**src/rtl/gpu_fb_scanout.sv**
```systemverilog
// Framebuffer scanout engine: issues raster-order SRAM reads, tracks them through a
// fixed-latency read pipeline and buffers the returned pixels in a fall-through FIFO.
module gpu_fb_scanout #(
    parameter int unsigned WIDTH_BITS   = 10,
    parameter int unsigned HEIGHT_BITS  = 9,
    parameter int unsigned CHANNEL_BITS = 8,
    parameter int unsigned H_RES        = 640,
    parameter int unsigned V_RES        = 480,
    parameter int unsigned RD_LAT       = 2,
    parameter int unsigned FIFO_DEPTH   = 4
) (
    input  logic                                  clk,
    input  logic                                  rst,
    input  logic                                  enable_i,
    input  logic                                  fb_sel_i,
    input  logic                                  mem_grant_i,
    input  logic [3*CHANNEL_BITS-1:0]             rgbdata_i,
    output logic                                  CE0_o,
    output logic                                  CE1_o,
    output logic                                  R_W_o,
    output logic                                  OE_o,
    output logic                                  LB_o,
    output logic                                  UB_o,
    output logic                                  ZZ_o,
    output logic                                  SEM_o,
    output logic [WIDTH_BITS+HEIGHT_BITS:0]       adddata_o,
    output logic                                  pix_valid_o,
    input  logic                                  pix_ready_i,
    output logic [3*CHANNEL_BITS-1:0]             pix_rgb_o,
    output logic [WIDTH_BITS-1:0]                 pix_x_o,
    output logic [HEIGHT_BITS-1:0]                pix_y_o,
    output logic                                  sof_o,
    output logic                                  eol_o,
    output logic                                  frame_done_o,
    output logic                                  busy_o
);

    localparam int unsigned ADDR_W = WIDTH_BITS + HEIGHT_BITS + 1;
    localparam int unsigned RGB_W  = 3 * CHANNEL_BITS;
    localparam int unsigned PTR_W  = (FIFO_DEPTH > 1) ? $clog2(FIFO_DEPTH) : 1;
    localparam int unsigned CNT_W  = $clog2(FIFO_DEPTH + 1);
    localparam int unsigned LAT_W  = $clog2(RD_LAT + 1);
    localparam int unsigned SUM_W  = CNT_W + LAT_W;

    typedef enum logic [1:0] {
        IDLE  = 2'd0,
        FETCH = 2'd1,
        DRAIN = 2'd2
    } state_t;

    state_t                  state;
    logic                    fb_sel_q;
    logic [WIDTH_BITS-1:0]   x_q;
    logic [HEIGHT_BITS-1:0]  y_q;
    logic [ADDR_W-1:0]       addr_q;

    logic [RD_LAT-1:0]       pipe_valid;
    logic [WIDTH_BITS-1:0]   pipe_x [RD_LAT];
    logic [HEIGHT_BITS-1:0]  pipe_y [RD_LAT];
    logic [LAT_W-1:0]        inflight;

    logic [RGB_W-1:0]        fifo_rgb [FIFO_DEPTH];
    logic [WIDTH_BITS-1:0]   fifo_x   [FIFO_DEPTH];
    logic [HEIGHT_BITS-1:0]  fifo_y   [FIFO_DEPTH];
    logic [PTR_W-1:0]        wr_ptr;
    logic [PTR_W-1:0]        rd_ptr;
    logic [CNT_W-1:0]        count;

    logic issue;
    logic push;
    logic pop;
    logic last_x;
    logic last_y;
    logic drained;

    always_comb begin
        inflight = '0;
        for (int i = 0; i < RD_LAT; i++) begin
            inflight = inflight + LAT_W'(pipe_valid[i]);
        end
    end

    // Reads already issued but not yet popped reserve FIFO space, so a push never finds it full.
    assign issue   = (state == FETCH) && mem_grant_i &&
                     ((SUM_W'(count) + SUM_W'(inflight)) < SUM_W'(FIFO_DEPTH));
    assign push    = pipe_valid[RD_LAT-1];
    assign pop     = pix_valid_o && pix_ready_i;
    assign last_x  = (x_q == WIDTH_BITS'(H_RES - 1));
    assign last_y  = (y_q == HEIGHT_BITS'(V_RES - 1));
    assign drained = (inflight == '0) && (count == '0);

    // SRAM strobes follow the grant within the same cycle; the address holds between reads.
    assign CE0_o     = !issue;
    assign CE1_o     = issue;
    assign OE_o      = !issue;
    assign R_W_o     = 1'b1;
    assign LB_o      = !issue;
    assign UB_o      = !issue;
    assign ZZ_o      = 1'b0;
    assign SEM_o     = 1'b1;
    assign adddata_o = issue ? {fb_sel_q, y_q, x_q} : addr_q;

    always_ff @(posedge clk or posedge rst) begin
        if (rst) begin
            state        <= IDLE;
            fb_sel_q     <= 1'b0;
            x_q          <= '0;
            y_q          <= '0;
            addr_q       <= '0;
            frame_done_o <= 1'b0;
            busy_o       <= 1'b0;
        end else begin
            frame_done_o <= 1'b0;
            if (issue) begin
                addr_q <= {fb_sel_q, y_q, x_q};
            end
            case (state)
                IDLE: begin
                    if (enable_i) begin
                        fb_sel_q <= fb_sel_i;
                        x_q      <= '0;
                        y_q      <= '0;
                        state    <= FETCH;
                        busy_o   <= 1'b1;
                    end
                end
                FETCH: begin
                    if (issue) begin
                        if (last_x) begin
                            x_q <= '0;
                            if (last_y) begin
                                y_q   <= '0;
                                state <= DRAIN;
                            end else begin
                                y_q <= y_q + HEIGHT_BITS'(1);
                            end
                        end else begin
                            x_q <= x_q + WIDTH_BITS'(1);
                        end
                    end
                end
                DRAIN: begin
                    if (drained) begin
                        frame_done_o <= 1'b1;
                        if (enable_i) begin
                            fb_sel_q <= fb_sel_i;
                            x_q      <= '0;
                            y_q      <= '0;
                            state    <= FETCH;
                        end else begin
                            state    <= IDLE;
                            busy_o   <= 1'b0;
                        end
                    end
                end
                default: begin
                    state  <= IDLE;
                    busy_o <= 1'b0;
                end
            endcase
        end
    end

    // Coordinates of each outstanding read travel alongside it until its data returns.
    always_ff @(posedge clk or posedge rst) begin
        if (rst) begin
            pipe_valid <= '0;
            for (int i = 0; i < RD_LAT; i++) begin
                pipe_x[i] <= '0;
                pipe_y[i] <= '0;
            end
        end else begin
            pipe_valid[0] <= issue;
            pipe_x[0]     <= x_q;
            pipe_y[0]     <= y_q;
            for (int i = 1; i < RD_LAT; i++) begin
                pipe_valid[i] <= pipe_valid[i-1];
                pipe_x[i]     <= pipe_x[i-1];
                pipe_y[i]     <= pipe_y[i-1];
            end
        end
    end

    always_ff @(posedge clk) begin
        if (push) begin
            fifo_rgb[wr_ptr] <= rgbdata_i;
            fifo_x[wr_ptr]   <= pipe_x[RD_LAT-1];
            fifo_y[wr_ptr]   <= pipe_y[RD_LAT-1];
        end
    end

    always_ff @(posedge clk or posedge rst) begin
        if (rst) begin
            wr_ptr <= '0;
            rd_ptr <= '0;
            count  <= '0;
        end else begin
            if (push) begin
                wr_ptr <= wr_ptr + PTR_W'(1);
            end
            if (pop) begin
                rd_ptr <= rd_ptr + PTR_W'(1);
            end
            case ({push, pop})
                2'b10:   count <= count + CNT_W'(1);
                2'b01:   count <= count - CNT_W'(1);
                default: ;
            endcase
        end
    end

    // Payload is forced to zero when empty so no stale entry is ever visible.
    assign pix_valid_o = (count != '0);
    assign pix_rgb_o   = pix_valid_o ? fifo_rgb[rd_ptr] : '0;
    assign pix_x_o     = pix_valid_o ? fifo_x[rd_ptr]   : '0;
    assign pix_y_o     = pix_valid_o ? fifo_y[rd_ptr]   : '0;
    assign sof_o       = pix_valid_o && (pix_x_o == '0) && (pix_y_o == '0);
    assign eol_o       = pix_valid_o && (pix_x_o == WIDTH_BITS'(H_RES - 1));

endmodule

```
**config.mk**
```make
export PLATFORM = asap7
export DESIGN_NAME = gpu_fb_scanout
export DESIGN_NICKNAME = d
export VERILOG_FILES = /design/src/rtl/gpu_fb_scanout.sv
export SDC_FILE = /design/constraint.sdc
export NUM_CORES = 1
export LEC_CHECK = 0
export BUFFER_PORTS_ARGS = -buffer_cell BUFx4_ASAP7_75t_R
export CAP_MARGIN = 20
export CORE_AREA = 1.5 1.5 23.9 24.1
export CORNER = WC
export DETAILED_ROUTE_END_ITERATION = 6
export DIE_AREA = 0 0 25.4 25.6
export PLACE_DENSITY = 0.63
export SETUP_SLACK_MARGIN = 5.0
export SLEW_MARGIN = 10
export SYNTH_ARGS = -nofsm -noshare
export SYNTH_HDL_FRONTEND = slang
export SYNTH_SLANG_ARGS = --single-unit
```
**constraint.sdc**
```tcl
# times in ps, capacitances in fF
create_clock -name clk -period 1255 [get_ports clk]
set_input_delay 188.25 -clock clk [delete_from_list [all_inputs] [get_ports clk]]
set_output_delay 188.25 -clock clk [all_outputs]
set_load 10 [all_outputs]
```
### Yosys cells after proc, flatten, opt, wreduce, memory -nomap -nowiden

Memory sizes are Yosys's and may differ from the RTL's.
Cells that the tools add are included.

| word-level totals | value |
|---|---|
| register bits | 91 |
| memory bits (writable) | 172 |
| logic and storage cells | 97 |
| memories | 3 |

| operators by class | value |
|---|---|
| $add $sub $neg | 8 |
| magnitude comparators | 1 |
| eq/ne operators | 13 |
| mux-type cells | 34 |
| bitwise operators | 1 |
| reduce and logical (&&, ||, !) cells | 22 |

Memories:

| name | depth | width | read ports | clocked after memory_dff | wr ports | line | text |
|---|---|---|---|---|---|---|---|
| fifo_rgb | 4 | 24 | 1 | 0 | 1 | 62 | `logic [RGB_W-1:0] fifo_rgb [FIFO_DEPTH];` |
| fifo_x | 4 | 10 | 1 | 0 | 1 | 63 | `logic [WIDTH_BITS-1:0] fifo_x [FIFO_DEPTH];` |
| fifo_y | 4 | 9 | 1 | 0 | 1 | 64 | `logic [HEIGHT_BITS-1:0] fifo_y [FIFO_DEPTH];` |

Operator list:

| operator | number |
|---|---|
| two-way mux 9 bit | 6 |
| two-way mux 10 bit | 5 |
| case mux 10 bit (3 select lines) | 1 |
| case mux 9 bit (3 select lines) | 1 |
| two-way mux 24 bit | 1 |
| equality test 10 bit (second input constant) | 2 |
| two-way mux 20 bit | 1 |
| inequality test 2 bit (second input constant) | 6 |
| adder 10 x 1 -> 10 bit (second input constant) | 1 |
| logical NOT 10 bit | 1 |
| two-way mux 1 bit | 10 |
| two-way mux 2 bit | 5 |
| adder 9 x 1 -> 9 bit (second input constant) | 1 |
| equality test 9 bit (second input constant) | 1 |
| logical NOT 9 bit | 1 |
| AND reduction 4 bit | 2 |
| logical AND 1 bit | 7 |
| case mux 2 bit (3 select lines) | 1 |
| case mux 3 bit (2 select lines) | 1 |
| nonzero test 3 bit | 2 |
| AND reduction 5 bit | 1 |
| adder 2 x 1 -> 2 bit (second input constant) | 2 |
| adder 3 x 2 -> 4 bit | 1 |
| equality test 2 x 1 -> 1 bit (second input constant) | 2 |
| other kinds (14) | 17 |

### Longest topological paths before layout

Gate-level depths: netlist (run 1).

| depth | value |
|---|---|
| word-level depth | 6 |
| depth in mapped cells | 8 |

### Worst setup path after synthesis (run 1)

OpenSTA, ideal clock, no wires.

| path | value |
|---|---|
| path type | register -> output |
| start point | register count[0] |
| end point | output eol_o |
| data arrival time | 515.9 ps |
| required time | 1066.8 ps |
| slack | 550.8 ps |
| stages on the path, launching flop included | 8 |
| buffers on the path | 2 |
| cell sequence | DFFASRHQNx1 BUFx2 AND3x1 BUFx2 INVx1 OAI21x1 INVx1 AND4x1 |

| on the way | value |
|---|---|
| word-level cells in the longest chain between the ends | 4 |

RTL lines:

| item | line | text |
|---|---|---|
| start: declaration | 67 | `logic [CNT_W-1:0] count;` |
| start signal: assignment | 205 | `2'b10: count <= count + CNT_W'(1);` |
| start signal: assignment | 206 | `2'b01: count <= count - CNT_W'(1);` |
| nonzero test 3 bit | 213 | `assign pix_valid_o = (count != '0);` |
| two-way mux 10 bit | 215 | `assign pix_x_o = pix_valid_o ? fifo_x[rd_ptr] : '0;` |
| named net pix_x_o[3] | 30 | `output logic [WIDTH_BITS-1:0] pix_x_o,` |
| equality test 10 bit | 218 | `assign eol_o = pix_valid_o && (pix_x_o == WIDTH_BITS'(H_RES - 1));` |
| logical AND 1 bit | 218 |  |
| end: declaration | 33 | `output logic eol_o,` |

The timed path passes the listed nets, and every way through them passes these cells.

### Worst setup path after layout (run 1)

| path | value |
|---|---|
| start point | register rd_ptr[0] |
| end point | output sof_o |

| on the way | value |
|---|---|
| word-level cells in the longest chain between the ends | 5 |
| elaborated cells on any way between the ends | 8 |
| those cells by class | 2 x mux; 4 x reduce/logical; 2 x memory |

RTL lines:

| item | line | text |
|---|---|---|
| start: declaration | 66 | `logic [PTR_W-1:0] rd_ptr;` |
| start signal: assignment | 202 | `rd_ptr <= rd_ptr + PTR_W'(1);` |
| memory read (4 x 10 bit) | -- |  |
| two-way mux 10 bit | 215 |  |
| logical NOT 10 bit | 217 | `assign sof_o = pix_valid_o && (pix_x_o == '0) && (pix_y_o == '0);` |
| logical AND 1 bit | 217 |  |
| logical AND 1 bit * | 217 |  |
| end: declaration | 32 | `output logic sof_o,` |

Mark *: on every way between the ends. The rest lies on a longest branch, timed or not.

==> results of run 1 <==
-- report_power, final --
part | internal, µW | switching [µW]
registers | 334 | 55.9
clock network | 78.2 | 67.4
logic | 253 | 348
-- final cells by class --
class | instances | area, µm² | share of cell area
repair buffers | 117 | 11.7 | 0.0602
flip-flops and latches | 263 | 84.7 | 0.437
multi-input cells | 757 | 75.9 | 0.392
clock buffers | 23 | 5.95 | 0.0307
tie cells | 94 | 4.11 | 0.0212
well taps | 166 | 4.84 | 0.0250
clock inverters | 5 | 0.394 | 0.00203
inverters | 139 | 6.15 | 0.0318
-- state kept, by name (all words and copies together) (netlist names), 2 cells and up --
name	count
addr_q	20
count	3
fifo_rgb	96
fifo_x	40
fifo_y	36
pipe_valid	2
pipe_x	20
pipe_y	18
rd_ptr	2
state	2
wr_ptr	2
x_q	10
y_q	9
-- routing by layer --
layer,wire [µm],track usage,share of wire
M7,0,0,0
M6,0,0,0
M5,88,0.0118,0.025
M4,304,0.0179,0.086
M3,1630,0.126,0.46
M2,1500,0.159,0.43
-- final timing paths --
kind | to | startpoint
min | pipe_x[2] | pipe_x[12]
min reg2reg | pipe_x[2] | pipe_x[12]
max | sof_o | rd_ptr[0]
max reg2reg | fifo_rgb[1][1] | pipe_valid[1]
min in group asynchronous | pipe_y[2] | rst
max in group asynchronous | pipe_y[0] | rst
-- Yosys cell counts, drive strengths merged, types with 2 or more instances --
cell type / count
AND3: 17
AOI221: 2
AOI21: 53
BUF: 95
AND2: 120
NOR2: 58
AO211: 12
OA21: 80
OA211: 83
DFFASRHQN: 91
INV: 139
AO221: 5
OR4: 7
OAI21: 21
AND5: 4
XNOR2: 4
OR2: 5
OR3: 17
DFFHQN: 172
OR5: 6
AO21: 107
NAND2: 132
OAI22: 4
AND4: 14
-- critical path: stages (launching register included) --
cell         delay [ps]
DFFASRHQNx1          89
BUFx3               105
BUFx3               153
NAND2x1              28
OA211x2              67
NOR2x1               26
AND5x1               65
AND4x1               59
BUFx4                60
-- layout by cell type (no fill, tap or decap), types with 21 or more instances in the layout --
cell         count
OAI21x1         21
TIEHIx1         93
OA21x2          80
AO21x1         106
NOR2x1          58
DFFHQNx1       172
INVx1          136
AND2x2         120
BUFx4          102
AOI21x1         53
NAND2x1        132
OA211x2         83
DFFASRHQNx1     91
-- per-stage QoR --
stage	hold WS [ps]	instance area (µm²)	util
4_1_cts	62.7	194	0.387
3_5_place_dp	67.8	187	0.374
5_1_grt	62.8	194	0.387
6_report	61.6	194	0.387
3_3_place_gp	67.4	187	0.374
2_1_floorplan	67.2	178	-
-- kinds of logic after synthesis --
kind of cell             Yosys count  share of synthesized area
buffers and inverters            234                     0.0757
other                              2                   0.000503
AO/OA/AOI/OAI                    370                      0.235
adder cells (fa/ha/maj)            1                   0.000755
AND/OR/NAND/NOR                  381                      0.196
XOR/XNOR                           5                    0.00461
flip-flops                       263                      0.487
==> results by group, run 1 <==
Clock tree
  • Skew-Pair Late Insertion Delay: 119 ps
  • CTS max path bufs: 3
  • CTS tree: done
  • Htree depth: 1
  • CTS Sinks: 263
  • CTS clk-pin slew, worst paths: 22 ps
  • Postcts setup bufs: 0
  • Post-CTS resize count: 0
  • # hold bufs at CTS: 0
  • Root Buffer: BUFx8
  • Num CTS Buffers: 17

Floorplan
  • Core area: 501 µm²
  • Die ar.: 650 µm²
  • Die height: 25.6 µm
  • Die width: 25.4 µm
  • Ports: 106
  • Starting Density: 0.347
  • Num rows: 83

Drt
  • DRT antenna net count: 0
  • DRT iter0 DRCs: 289
  • DRC viols: 0
  • Router iterations before antenna repair: 4
  • DR vias: 11100
  • Mean number of vias per cell: 7.10
  • Drt total wl: 3.52 mm
  • Drt wl/cell: 2.25 µm

Critical path
  • Reg2reg path depth: 5
  • WS Path Type: flip-flop to primary output
  • Critical path startpoint category: flip-flop
  • Worst Path Required: 1067 ps
  • R2r setup slk: 580 ps
  • Worst Setup End Kind: primary output
  • Max FO, Critical Path: 55
  • Critical path arrival: 793 ps

Layout
  • ANT cells: 0
  • Fraction of layout cells with a size suffix above 1: 0.329
  • Layout area overhead: 11.4%
  • Final cell count without fillers: 1564
  • Filler cells: 2342
  • Fin nets: 1419

Timing
  • Final WS setup: 274 ps
  • Fin crit share: 0.782
  • Tmin final: 981 ps
  • Final setup viols: 0
  • Setup TNS: 0 ps
  • RSZ-0062 raised after global routing: false
  • F_max: 1.02 GHz
  • Worst Tran Pin Value: 281 ps
  • Relative slew slack: 0.123
  • Pins Over Slew Limit: 0
  • Hold Fails Final Rpt: 0
  • Fin Clk Skew: 9.66 ps

Synthesis
  • Post-Syn Instances: 1256
  • Synth area leaders: DFFHQNx1 (29%), DFFASRHQNx1 (20%), NAND2x1 (6.6%)
  • Post-synth top flop: DFFHQNx1
  • Syn avg cell area: 0.138 µm²
  • Synth Register Bits: 263
  • Sequential area share after synthesis: 0.487
  • Ys async rst share: 0.346
  • Unique cell type count in the Yosys netlist: 38
  • Cell area after synthesis: 174 µm²
  • Area leader, netlist: DFFHQNx1
  • Synth warn: 1
  • Synth top area share: 0.289

GRT
  • Overflow after GRT: 0
  • First-pass GRT wire length: 5.44 mm
  • Vias in the first global route: 10000
  • GRT Total Usage: 0.0644
  • Largest net degree at the start of global routing: 69

Min path
  • Hold path depth: 1
  • HP Class: flip-flop to flip-flop

Power and ir drop
  • Peak supply drop: 1.54 mV
  • Power Density: 5880 nW/µm²
  • Power after layout: 1140 µW
  • LEAKAGE: 2.10 µW

Place
  • DP Worst Slack: 409 ps
  • Final HPWL DP: 2.33 mm
  • Inst Count DP: 1536
  • Buffers on Ports: 102
  • GPL Wtd Cong: 0.531

Run status
  • Outcome: completed

Flow run
  • Max-cap check violation count: 0
No activity file was read; power rests on OpenSTA's default activity.
==> run 2, diff against run 1 <==
==> constraint.sdc (replaced) <==
# times in ps, capacitances in fF
create_clock -name clk -period 1020 [get_ports clk]
set_input_delay 153 -clock clk [delete_from_list [all_inputs] [get_ports clk]]
set_output_delay 153 -clock clk [all_outputs]
set_load 10 [all_outputs]
==> run 2 against run 1 <==
Against the previous run:
- worst hold slack improved by 0.50 ps
- total power is 23% higher
- design area increased by 0.17%
- register-to-register slack got worse by 130 ps
- utilization rose by 0.064 points
- largest cell class unchanged
- critical path type unchanged
==> results by group, run 2 (synthesis gave the netlist of run 1 again) <==
Layout
  • Commonest cells after routing, fill and taps aside: DFFHQNx1 (172), INVx1 (136), NAND2x1 (132), AND2x2 (120), AO21x1 (106)
  • Filler cells: 2315
  • ANT cells: 0
  • Most flops, register: fifo_rgb
  • Max FFs per register: 96
  • Layout area overhead: 11.6%
  • Final Util: 0.387
  • Fin area: 194 µm²
  • Top Registers: fifo_rgb (96), fifo_x (40), fifo_y (36)
  • Fin nets: 1418
  • Most common cell after layout, fill and taps aside: DFFHQNx1
  • Fraction of layout cells with a size suffix above 1: 0.329

Place
  • Final HPWL DP: 2.26 mm
  • Buffers on Ports: 102
  • Placed Area: 187 µm²
  • GPL Wtd Cong: 0.536

Clock tree
  • Root Buffer: BUFx8
  • Postcts setup bufs: 0
  • # hold bufs at CTS: 0
  • CTS max path bufs: 3
  • Post-CTS resize count: 0
  • Num CTS Buffers: 16
  • Skew-Pair Late Insertion Delay: 120 ps
  • Htree depth: 1
  • CTS tree: done
  • CTS clk-pin slew, worst paths: 23 ps
  • CTS Sinks: 263

Floorplan
  • Core area: 501 µm²
  • Die width: 25.4 µm
  • Ports: 106
  • Die ar.: 650 µm²
  • Num rows: 83
  • Die height: 25.6 µm
  • Starting Density: 0.347

Timing
  • F_max: 1.20 GHz
  • Fin Clk Skew: 10.3 ps
  • Final setup viols: 0
  • Fin crit share: 0.817
  • Pins Over Slew Limit: 0
  • RSZ-0062 raised after global routing: false
  • Setup TNS: 0 ps
  • Final hold slack: 62.1 ps
  • Tmin final: 833 ps
  • Relative slew slack: 0.171
  • Hold Fails Final Rpt: 0
  • Worst Tran Pin Value: 265 ps

GRT
  • First-pass GRT wire length: 5.40 mm
  • Vias in the first global route: 9916
  • GRT Total Usage: 0.0637
  • Overflow after GRT: 0
  • Largest net degree at the start of global routing: 108

Drt
  • DRT iter0 DRCs: 243
  • DRC viols: 0
  • WL M2: 1.50 mm
  • M3 WL: 1.60 mm
  • Router iterations before antenna repair: 4
  • Drt wl/cell: 2.22 µm
  • DRT antenna net count: 0
  • Drt total wl: 3.47 mm
  • DR vias: 11000
  • WL M4: 304 µm
  • Mean number of vias per cell: 7.05

Power and ir drop
  • LEAKAGE: 2.11 µW
  • Power Density: 7210 nW/µm²
  • Peak supply drop: 2.24 mV

Critical path
  • Cell chain of the critical path: BUFx6f > AND2x2 > AO211x2 > AND4x1 > AND5x1 > AND4x1 > BUFx4
  • WS Path Type: flip-flop to primary output
  • Worst Setup End Kind: primary output
  • Reg2reg path depth: 5
  • Cell family with most CP delay: simple AND/OR/NAND/NOR gates
  • CP peak stage delay: 111 ps
  • Worst Path Required: 867 ps
  • R2r setup slk: 454 ps
  • CP Depth: 7
  • Critical path arrival: 680 ps
  • RR Endpoint: x_q[4]
  • Max FO, Critical Path: 107
  • Slowest stage cell, crit path: BUFx6f
  • Critical path startpoint category: flip-flop
  • CP Buf/Inv Count: 2
  • Reg-to-Reg Start: pipe_valid[1]
  • Crit-path most repeated cell: AND4x1

Min path
  • HP Class: flip-flop to flip-flop
  • Hold path start: pipe_x[12]
  • Worst Hold Path EP: pipe_x[2]
  • Hold path depth: 1

Flow run
  • Max-cap check violation count: 0

Run status
  • Outcome: completed
run 2: area by class of cell:
class	count	area, µm²	share of cell area
repair buffers	117	11.8	0.0606
well taps	166	4.84	0.0250
multi-input cells	757	75.9	0.391
inverters	139	6.15	0.0317
clock inverters	7	0.802	0.00413
tie cells	94	4.11	0.0212
flip-flops and latches	263	84.7	0.436
clock buffers	21	5.77	0.0298
run 2: per-layer routing:
| layer | vias up | track usage | part of all wire |
|---|---|---|---|
| M1 | 4304 | - | - |
| M2 | 6158 | 0.160 | 0.43 |
| M3 | 494 | 0.122 | 0.46 |
| M4 | 66 | 0.0196 | 0.088 |
| M5 | 0 | 0.00884 | 0.021 |
| M6 | 0 | 0 | 0 |
| M7 | - | 0 | 0 |
run 2: worst max path at each step:
stage / startpoint / endpoint / slack [ps]
floorplan: count[0] / eol_o / 351
finish: rd_ptr[0] / sof_o / 187
global placement: pipe_valid[1] / CE1_o / 320
CTS: pipe_valid[1] / CE1_o / 185
global route: pipe_valid[1] / CE1_o / 158
detailed placement: rd_ptr[0] / pix_rgb_o[23] / 314
run 2: through the flow:
stage	cells	setup slack [ps]	power [µW]
floorplan	1348	351	1100
global placement	1536	320	1230
detailed placement	1536	314	1230
CTS	1564	185	1410
global route	1564	158	1450
finish	1564	187	1400
run 2: where the power goes:
| group | internal, µW | leakage (µW) | switching (µW) |
|---|---|---|---|
| clock | 95.5 | 0.133 | 84.6 |
| combinational | 311 | 1.22 | 428 |
| sequential | 410 | 0.752 | 66.0 |
| total | 817 | 2.11 | 579 |
==> run 3, diff against run 2 <==
==> constraint.sdc (replaced) <==
# times in ps, capacitances in fF
create_clock -name clk -period 860 [get_ports clk]
set_input_delay 129 -clock clk [delete_from_list [all_inputs] [get_ports clk]]
set_output_delay 129 -clock clk [all_outputs]
set_load 10 [all_outputs]
==> run 3 against run 2 <==
Against the previous run:
- non-clock buffer count grew 2
- critical path depth decreased by 1
- global-route usage about the same
- sequential cell count is the same
- register-to-register slack got worse by 160 ps
- largest cell class unchanged
- largest power group unchanged
==> results by group, run 3 (synthesis gave the netlist of run 1 again) <==
Critical path
  • Cell chain of the critical path: BUFx6f > BUFx3 > NAND2x1 > OA211x2 > OA21x2 > BUFx4
  • R2r setup slk: 293 ps
  • Critical path arrival: 697 ps
  • Worst Setup End Kind: primary output
  • Worst Path Required: 731 ps
  • Critical path startpoint category: flip-flop
  • CP peak stage delay: 155 ps
  • Max FO, Critical Path: 103
  • Slowest stage cell, crit path: BUFx3
  • WS Path Type: flip-flop to primary output

Timing
  • Tmin final: 826 ps
  • Worst Tran Pin Value: 237 ps
  • Pins Over Slew Limit: 0
  • Setup TNS: 0 ps
  • Fin crit share: 0.961
  • RSZ-0062 raised after global routing: false
  • Hold Fails Final Rpt: 0
  • Fin Clk Skew: 10.6 ps
  • Relative slew slack: 0.261
  • Final setup viols: 0
  • F_max: 1.21 GHz
  • Final WS setup: 33.7 ps

Power and ir drop
  • Peak supply drop: 2.60 mV
  • LEAKAGE: 2.11 µW
  • Power after layout: 1650 µW
  • Power Density: 8530 nW/µm²

Drt
  • DRT iter0 DRCs: 272
  • Mean number of vias per cell: 7.02
  • DRT antenna net count: 0
  • Drt total wl: 3.49 mm
  • DR vias: 11000
  • Drt wl/cell: 2.23 µm
  • DRC viols: 0
  • Router iterations before antenna repair: 4

Clock tree
  • Postcts setup bufs: 0
  • CTS Sinks: 263
  • Post-CTS resize count: 0
  • Root Buffer: BUFx8
  • # hold bufs at CTS: 0
  • CTS tree: done
  • Htree depth: 1
  • Skew-Pair Late Insertion Delay: 120 ps
  • CTS clk-pin slew, worst paths: 26 ps
  • CTS max path bufs: 3
  • Num CTS Buffers: 16

Place
  • DP Worst Slack: 174 ps
  • Buffers on Ports: 102
  • Inst Count DP: 1538
  • Final HPWL DP: 2.31 mm
  • GPL Wtd Cong: 0.533

Flow run
  • Max-cap check violation count: 0

GRT
  • Largest net degree at the start of global routing: 104
  • Vias in the first global route: 9970
  • GRT Total Usage: 0.0639
  • Overflow after GRT: 0
  • First-pass GRT wire length: 5.40 mm

Run status
  • Outcome: completed

Floorplan
  • Num rows: 83
  • Starting Density: 0.347
  • Die height: 25.6 µm
  • Ports: 106
  • Die width: 25.4 µm
  • Die ar.: 650 µm²
  • Core area: 501 µm²

Layout
  • Final Util: 0.387
  • Final cell count without fillers: 1565
  • Max FFs per register: 96
  • Fraction of layout cells with a size suffix above 1: 0.330
  • Top Registers: fifo_rgb (96), fifo_x (40), fifo_y (36)
  • Commonest cells after routing, fill and taps aside: DFFHQNx1 (172), INVx1 (136), NAND2x1 (132), AND2x2 (120), AO21x1 (106)
  • Layout area overhead: 11.4%
  • ANT cells: 0
  • Most common cell after layout, fill and taps aside: DFFHQNx1
  • Filler cells: 2366
  • Most flops, register: fifo_rgb
  • Fin nets: 1420

Min path
  • HP Class: input pin to async pin
run 3: cell count changes in the layout (fill, tap and decap cells not counted), sizes merged:
cell	before	now
BUF	138	141
CKINVDC	1	0
INV	145	144
run 3: final timing paths:
kind / from / end / depth (start not counted)
min reg2reg: pipe_y[17] / pipe_y[8] / 1
max: rd_ptr[0] / pix_rgb_o[6] / 6
min in group clk: fb_sel_i / fb_sel_q / 2
max in group asynchronous: rst / pipe_x[14] / 3
max reg2reg: pipe_valid[1] / fifo_rgb[2][20] / 6
min: rst / pipe_y[2] / 2
run 3: final cells by class:
type                       count  area [µm²]  area share
sequential                   263        84.7       0.437
multi-input combinational    757        75.9       0.392
tie                           94        4.11      0.0212
clock inverter                 5       0.437     0.00226
timing repair buffer         119        11.9      0.0617
tap                          166        4.84      0.0250
clock buffer                  22        5.64      0.0291
inverter                     139        6.15      0.0318
run 3: metal layers:
layer	up-vias	track usage	routed length, µm
M7	-	0	0
M6	2	0	0
M5	2	0.0121	92
M4	78	0.0176	303
M3	532	0.125	1620
M2	6068	0.157	1470
M1	4307	-	-
run 3: power breakdown:
group | internal, µW | switching (µW) | total (µW)
logic | 369 | 512 | 882
clock network | 108 | 98.1 | 206
registers | 487 | 77.1 | 565
total | 964 | 687 | 1650
run 3: worst max-delay path: cells and delay by family, from the launching register on:
kind                   cells  cell delay [ps]
AO/OA/AOI/OAI              2               98
buffers and inverters      3              322
flip-flops                 1               93
AND/OR/NAND/NOR            1               29
run 3: per-stage QoR:
step / instance area [µm²] / hold WS (ps)
after global routing: 194 / 45.2
after global placement: 188 / 67.4
after CTS: 194 / 48.9
final: 194 / 45.1
after detailed placement: 188 / 67.9
after floorplan: 178 / 67.2
